--- src/rtl/virtual_button_decoder_pkg.sv ---
// Shared definitions for the virtual-interface button path: decoder FSM
// encoding, default frame header and button bit positions.
package virtual_iface_pkg;

  localparam logic [2:0] IDLE    = 3'd0;
  localparam logic [2:0] GOT_HDR = 3'd1;
  localparam logic [2:0] GOT_B0  = 3'd2;
  localparam logic [2:0] GOT_B1  = 3'd3;
  localparam logic [2:0] GOT_B2  = 3'd4;

  localparam logic [7:0] HEADER_DEFAULT = 8'hB0;

  localparam int BTN_RIGHT = 0;
  localparam int BTN_LEFT  = 1;

  typedef logic [23:0] btn_vec_t;

  // XOR of the header and the three payload bytes; a frame is valid when CHK equals this.
  function automatic logic [7:0] frame_checksum(input logic [7:0] hdr, input btn_vec_t payload);
    return hdr ^ payload[7:0] ^ payload[15:8] ^ payload[23:16];
  endfunction

endpackage

--- src/rtl/frame_timeout_counter.sv ---
// Idle-gap counter for the frame decoder; saturates at TIMEOUT_CYCLES and
// flags expiry while it sits there.
module frame_timeout_counter #(
  parameter int TIMEOUT_CYCLES = 100000,
  localparam int CNT_W = $clog2(TIMEOUT_CYCLES + 1)
) (
  input  logic clk,
  input  logic rst_n,
  input  logic clear,
  input  logic enable,
  output logic expired
);

  localparam logic [CNT_W-1:0] LIMIT = CNT_W'(TIMEOUT_CYCLES);

  logic [CNT_W-1:0] cnt;

  always_ff @(posedge clk or negedge rst_n) begin
    if (!rst_n) begin
      cnt <= '0;
    end else if (clear) begin
      cnt <= '0;
    end else if (enable && (cnt != LIMIT)) begin
      cnt <= cnt + CNT_W'(1);
    end
  end

  assign expired = (cnt == LIMIT);

endmodule

--- src/rtl/virtual_button_decoder.sv ---
// Assembles 5-byte button frames from the virtual interface byte stream,
// checks the XOR checksum and updates the 24-bit button register atomically.
module virtual_button_decoder
  import virtual_iface_pkg::*;
#(
  parameter logic [7:0] HEADER         = HEADER_DEFAULT,
  parameter int         TIMEOUT_CYCLES = 100000
) (
  input  logic        clk,
  input  logic        rst_n,
  input  logic [7:0]  rx_data,
  input  logic        rx_valid,
  output logic [23:0] buttons,
  output logic        frame_ok,
  output logic        frame_err
);

  logic [2:0] state;
  btn_vec_t   shadow;
  logic       expired;
  logic       in_frame;

  assign in_frame = (state != IDLE);

  // A byte always restarts the gap count; the counter is parked at zero outside a frame.
  frame_timeout_counter #(
    .TIMEOUT_CYCLES(TIMEOUT_CYCLES)
  ) u_timeout (
    .clk    (clk),
    .rst_n  (rst_n),
    .clear  (rx_valid || !in_frame || expired),
    .enable (in_frame && !rx_valid),
    .expired(expired)
  );

  always_ff @(posedge clk or negedge rst_n) begin
    if (!rst_n) begin
      state     <= IDLE;
      shadow    <= '0;
      buttons   <= '0;
      frame_ok  <= 1'b0;
      frame_err <= 1'b0;
    end else begin
      frame_ok  <= 1'b0;
      frame_err <= 1'b0;
      if (rx_valid) begin
        // A byte arriving on the expiry cycle is processed; the timeout is ignored.
        case (state)
          IDLE: begin
            if (rx_data == HEADER) state <= GOT_HDR;
          end
          GOT_HDR: begin
            shadow[7:0] <= rx_data;
            state       <= GOT_B0;
          end
          GOT_B0: begin
            shadow[15:8] <= rx_data;
            state        <= GOT_B1;
          end
          GOT_B1: begin
            shadow[23:16] <= rx_data;
            state         <= GOT_B2;
          end
          GOT_B2: begin
            if (rx_data == frame_checksum(HEADER, shadow)) begin
              buttons  <= shadow;
              frame_ok <= 1'b1;
            end else begin
              frame_err <= 1'b1;
            end
            state <= IDLE;
          end
          default: state <= IDLE;
        endcase
      end else if (expired) begin
        state     <= IDLE;
        shadow    <= '0;
        frame_err <= 1'b1;
      end
    end
  end

endmodule
--- config.mk ---
export PLATFORM = asap7
export DESIGN_NAME = virtual_button_decoder
export DESIGN_NICKNAME = d
export VERILOG_FILES = /design/src/rtl/virtual_button_decoder_pkg.sv /design/src/rtl/frame_timeout_counter.sv /design/src/rtl/virtual_button_decoder.sv
export SDC_FILE = /design/constraint.sdc
export NUM_CORES = 1
export LEC_CHECK = 0
export BUFFER_PORTS_ARGS = -buffer_cell BUFx2_ASAP7_75t_R
export CORE_AREA = 1 1 14.7 14.9
export CORNER = TC
export DETAILED_ROUTE_END_ITERATION = 16
export DIE_AREA = 0 0 15.7 15.9
export PLACE_DENSITY = 0.47
export SLEW_MARGIN = 15
export SYNTH_ARGS = -nofsm -noshare
export SYNTH_HDL_FRONTEND = slang
export SYNTH_SLANG_ARGS = --single-unit
--- constraint.sdc ---
# times in ps, capacitances in fF
create_clock -name clk -period 415 [get_ports clk]
set_input_delay 62.25 -clock clk [delete_from_list [all_inputs] [get_ports clk]]
set_output_delay 62.25 -clock clk [all_outputs]
set_load 2 [all_outputs]
==> out/metrics.yaml, run 1 <==
start_util: 0.2740
maxSlewHeadroom: 0.5330
clockRootBuffer: "BUFx4"
dr.first_iter.drc_count: 102
setup_viol: 0
max_slew.worst_pin.slew_ps: 149.5
rows: 51
crit_arrival_ps: 373
slowest_delay_ps: 81
cts_max_level: 3
ys_seq_elements: 70
rr_startpoint: "u_timeout.cnt[0]"
n_antenna_cell: 0
vias_per_cell: 6.186
multi_input_area_um2: 21.36
crit_top_cell: "OR4x2"
placedCellCount: 516
seq_area_um2: 26.54
cts_setup_buffers: 0
port_buffers: 36
grt_setup_unrepaired: "false"
final_cells: 532
first_global_vias: 3089
post_cts_resize_count: 0
overflow: 0
start_kind: "flip-flop"
cap_violations: 0
cts_tree: "done"
cts_buffers: 9
ios: 37
cts.clk_slew.worst_paths_ps: 23
min_period_ps: 326.8
grt_pass1_wl_um: 1623
min_path_type: "primary input to asynchronous set/reset pin"
grt_max_degree: 46
wl_per_cell_um: 1.927
crit_path_max_fanout: 6
status: "finished clean"
reg2reg_slack_ps: 88
syn_area_um2: 51.54
tns_ps: 0
crit_type: "flip-flop to flip-flop"
yosys_warnings: 1
fillerInstances: 906
worstSetupEndpointType: "flip-flop"
fmax_ghz: 3.060
clk_path_buf_depth: 2
final_area_um2: 61.09
critPathBufInv: 0
hold_violations: 0
drive_above_1_share: 0.2326
crit_family: "simple AND/OR/NAND/NOR gates"
cpMaxStageDelayCell: "DFFASRHQNx1"
core_um2: 188.1
dieArea_um2: 249.6
worstPathRequired_ps: 461
clock-sinks: 70
die_x_um: 15.70
power_density_nw_per_um2: 10680
r2r_end: "u_timeout.cnt[16]"
cts_hold_buffers: 0
fin_skew_ps: 3.838
drt.antenna.violating_nets: 0
synth.distinct_cells: 30
vias: 3291
ir_drop_uv: 2464
avgSynthCellArea_um2: 0.1596
nNetsFinal: 436
post-route-period-util: 0.7874
placed_cell_area_um2: 59.12
crit_chain: "OR4x2, OR4x2, OR5x1, XOR2x2, AND2x4"
synthCells: 323
grt.total_usage: 0.05272
dpl.hpwl_um: 693.9
reg2regPathDepth: 5
drt-total-wl_um: 1025
drtPass1Iterations: 3
ys_seq_area_frac: 0.5149
die_y_um: 15.90
leakage_nw: 41.46
gp_congestion: 0.5136
areaGrowthSynthToFinish_pct: 18.53
drv_slew: 0
drc: 0
clock_latency_ps: 64
[power breakdown]
| group | internal (mW) | switching [mW] | leakage (nW) |
|---|---|---|---|
| registers | 0.215 | 0.0450 | 12.1 |
| logic | 0.127 | 0.110 | 26.8 |
| clock network | 0.0806 | 0.0751 | 2.54 |
[cell usage after synthesis]
cell type	number	area [µm²]
AND2x2	5	0.4374
AND2x4	1	0.1458
AND3x1	14	1.225
AND4x1	32	3.266
AND5x1	1	0.1166
AO21x1	1	0.08748
AO22x1	16	2.100
AO31x2	1	0.2333
AO32x1	8	0.9331
AOI21x1	25	2.916
BUFx2	13	0.9477
BUFx3	4	0.3499
BUFx6f	2	0.2916
DFFASRHQNx1	70	26.54
INVx1	46	2.012
NAND2x1	9	0.7873
NAND3x1	1	0.1604
NOR2x1	19	1.662
NOR3x1	1	0.1604
OA21x2	1	0.1021
OAI21x1	6	0.6998
OR2x2	2	0.1750
OR2x4	1	0.1166
OR3x1	7	0.6124
OR4x1	3	0.3062
OR4x2	3	0.3499
OR5x1	1	0.1166
TIEHIx1	1	0.04374
XNOR2x2	18	2.887
XOR2x2	11	1.764
[worst max-delay path by stage]
stage                          start  slack [ps]                end  cells after the start
global route        u_timeout.cnt[0]          82  u_timeout.cnt[16]                      5
CTS                 u_timeout.cnt[0]          88  u_timeout.cnt[16]                      5
global placement    u_timeout.cnt[0]          96  u_timeout.cnt[16]                      5
floorplan           u_timeout.cnt[0]         104  u_timeout.cnt[16]                      5
finish              u_timeout.cnt[0]          88  u_timeout.cnt[16]                      5
detailed placement        rx_data[5]          93         buttons[4]                      7
[cell type report]
type,instances,area share
sequential,70,0.4344
multi-input combinational,187,0.3496
timing repair buffer,41,0.05203
tie,70,0.05012
tap,102,0.04869
inverter,46,0.03294
clock buffer,13,0.02792
clock inverter,3,0.004296
[cells by family after synthesis]
logic type             share of synthesized area
buffers and inverters                    0.06987
other                                  0.0008487
XOR/XNOR                                 0.09024
flip-flops                                0.5149
AND/OR/NAND/NOR                           0.1870
AO/OA/AOI/OAI                             0.1372
[metrics by stage]
step           setup WS [ps]  total power, mW  hold slack (ps)    util
6_report               88.22           0.6526            14.23  0.3247
4_1_cts                88.08           0.6573            13.93  0.3247
5_1_grt                81.55           0.6796            13.12  0.3247
3_3_place_gp           96.36           0.5017            57.96  0.3143
3_5_place_dp           92.91           0.5027            58.63  0.3143
2_1_floorplan          103.6           0.4757            41.09       -
[worst reg2reg max path: cells and delay by family (launching register included)]
family        cells  stage delay [ps]
simple gates      4              191
flops             1               81
xor+xnor          1               38
[layout by cell type, fill, tap and decap left out, drive strengths merged, types with 3 or more instances in the layout]
master	n
AND2	6
AND3	14
AND4	32
AO22	16
AO32	8
AOI21	25
BUF	54
DFFASRHQN	70
INV	49
NAND2	9
NOR2	19
OAI21	6
OR2	3
OR3	7
OR4	6
TIEHI	70
XNOR2	18
XOR2	11
[sequential cells by signal, indices dropped and copies added, names as in the netlist]
signal	flops
state	3
shadow	24
frame_err	1
u_timeout.cnt	17
buttons	24
frame_ok	1
[per-layer routing]
metal	wire length [µm]	track usage
M6	0	0
M4	68	0.02408
M7	0	0
M2	418	0.1160
M5	26	0.01317
M3	512	0.1044
(Power assumes the default switching activity.)
==> inputs of run 2 (changes only) <==
==> constraint.sdc (replaced) <==
# times in ps, capacitances in fF
create_clock -name clk -period 320 [get_ports clk]
set_input_delay 48 -clock clk [delete_from_list [all_inputs] [get_ports clk]]
set_output_delay 48 -clock clk [all_outputs]
set_load 2 [all_outputs]
==> run 2 against run 1 <==
Net effect:
- final cell count is 2.4% higher
- clock skew is 0.22 ps higher
- global-route usage hardly changed
- sequential share of layout area is 0.67 points lower
- sequential cell count stayed put
- fmax is 6.9% higher
- die area stayed put
- non-clock buffer count is 14 higher
- largest power group unchanged
- clock-buffer cell count stayed put
- sequential power is 29% higher
- setup slack worse by 74 ps
- via count is 0.24% higher
==> out/metrics.yaml, run 2 (same netlist as run 1, synthesis figures left out) <==
clock_latency_ps: 64
clk_path_buf_depth: 2
min_path_type: "primary input to flip-flop"
status: "finished clean"
hold_violations: 0
rows: 51
cap_violations: 0
crit_path_max_fanout: 5
wl_per_cell_um: 1.872
grt.total_usage: 0.05234
crit_type: "flip-flop to flip-flop"
rr_startpoint: "u_timeout.cnt[2]"
tns_ps: 0
fmax_ghz: 3.271
routed-wl-m4_um: 58
cts_tree: "done"
ios: 37
placedCellCount: 529
port_buffers: 36
final_cell_mix: "DFFASRHQNx1 (70), TIEHIx1 (70), INVx1 (46), BUFx2 (38), AND4x1 (32)"
drt-total-wl_um: 1020
cts.clk_slew.worst_paths_ps: 24
core_um2: 188.1
vias: 3299
grt_max_degree: 29
m3WireLength_um: 516
final_cells: 545
vias_per_cell: 6.053
fin_skew_ps: 4.059
grt_pass1_wl_um: 1627
cts_buffers: 9
multi_input_area_um2: 21.36
die_y_um: 15.90
start_kind: "flip-flop"
power_density_nw_per_um2: 13470
dpl.hpwl_um: 708.2
overflow: 0
drt-m2-wl_um: 413
setup_viol: 0
crit_arrival_ps: 352
fillerInstances: 902
drive_above_1_share: 0.2551
seq_area_um2: 26.54
start_util: 0.2740
drv_slew: 0
drt.antenna.violating_nets: 0
r2r_end: "u_timeout.cnt[16]"
endpoint: "u_timeout.cnt[16]"
placed_cell_area_um2: 60.26
n_antenna_cell: 0
reg2regPathDepth: 5
drtPass1Iterations: 3
max_slew.worst_pin.slew_ps: 118.8
reg_top3: "buttons x24, shadow x24, u_timeout.cnt x17"
grt_setup_unrepaired: "false"
worstSetupEndpointType: "flip-flop"
reg2reg_slack_ps: 14
drc: 0
min_period_ps: 305.8
cts_setup_buffers: 0
gp_congestion: 0.5155
dr.first_iter.drc_count: 99
leakage_nw: 43.43
cts_max_level: 3
post_cts_resize_count: 0
cp-startpoint: "u_timeout.cnt[2]"
maxSlewHeadroom: 0.6287
dieArea_um2: 249.6
post-route-period-util: 0.9555
clock-sinks: 70
first_global_vias: 3199
areaGrowthSynthToFinish_pct: 20.40
worstPathRequired_ps: 367
nNetsFinal: 450
clockRootBuffer: "BUFx4"
final_area_um2: 62.05
die_x_um: 15.70
ir_drop_uv: 3903
-- run 2: timing repair --
item,in CTS,in global routing
hold buffers,1,0
setup endpoints to repair,0,0
hold endpoints to repair,19,0
-- run 2: layout make-up --
| class | count | share of cell area |
|---|---|---|
| sequential | 70 | 0.4276 |
| timing repair buffer | 55 | 0.07072 |
| inverter | 46 | 0.03242 |
| tie | 70 | 0.04934 |
| tap | 102 | 0.04793 |
| clock buffer | 13 | 0.02491 |
| multi-input combinational | 187 | 0.3442 |
| clock inverter | 2 | 0.002820 |
-- run 2: critical path, stage by stage, from the launching register on --
cell and delay, ps:
DFFASRHQNx1 74, OR4x2 51, OR4x2 53, OR5x1 55
XOR2x2 38, AND2x4 18
-- run 2: routing by layer --
| layer | vias to the layer above | track usage | part of all wire |
|---|---|---|---|
| M5 | 0 | 0.01667 | 0.030 |
| M6 | 0 | 0 | 0 |
| M3 | 89 | 0.1071 | 0.51 |
| M2 | 1922 | 0.1116 | 0.40 |
| M4 | 25 | 0.01980 | 0.057 |
| M7 | - | 0 | 0 |
| M1 | 1263 | - | - |
-- run 2: how the worst min path moves through the flow --
stage / end / from / depth (start not counted)
floorplan: buttons[0] / rst_n / 0
global placement: buttons[12] / buttons[12] / 1
detailed placement: buttons[12] / buttons[12] / 1
CTS: shadow[5] / rx_data[5] / 2
global route: shadow[5] / rx_data[5] / 2
finish: shadow[5] / rx_data[5] / 2
-- run 2: per-stage QoR --
step | worst slack, ps | utilization | total power, mW | hold WS, ps
6_report | 14.25 | 0.3298 | 0.8361 | 11.22
5_1_grt | 8.944 | 0.3298 | 0.8696 | 7.818
4_1_cts | 13.73 | 0.3298 | 0.8441 | 9.293
3_5_place_dp | 17.21 | 0.3203 | 0.6614 | 58.52
3_3_place_gp | 18.85 | 0.3203 | 0.6603 | 57.68
2_1_floorplan | 8.551 | - | 0.6169 | 26.84
-- run 2: power breakdown --
group / switching, mW / total, mW / leakage [nW] / internal [mW]
registers: 0.0563 / 0.335 / 12.1 / 0.279
clock network: 0.0928 / 0.183 / 2.13 / 0.0905
logic: 0.145 / 0.318 / 29.2 / 0.173
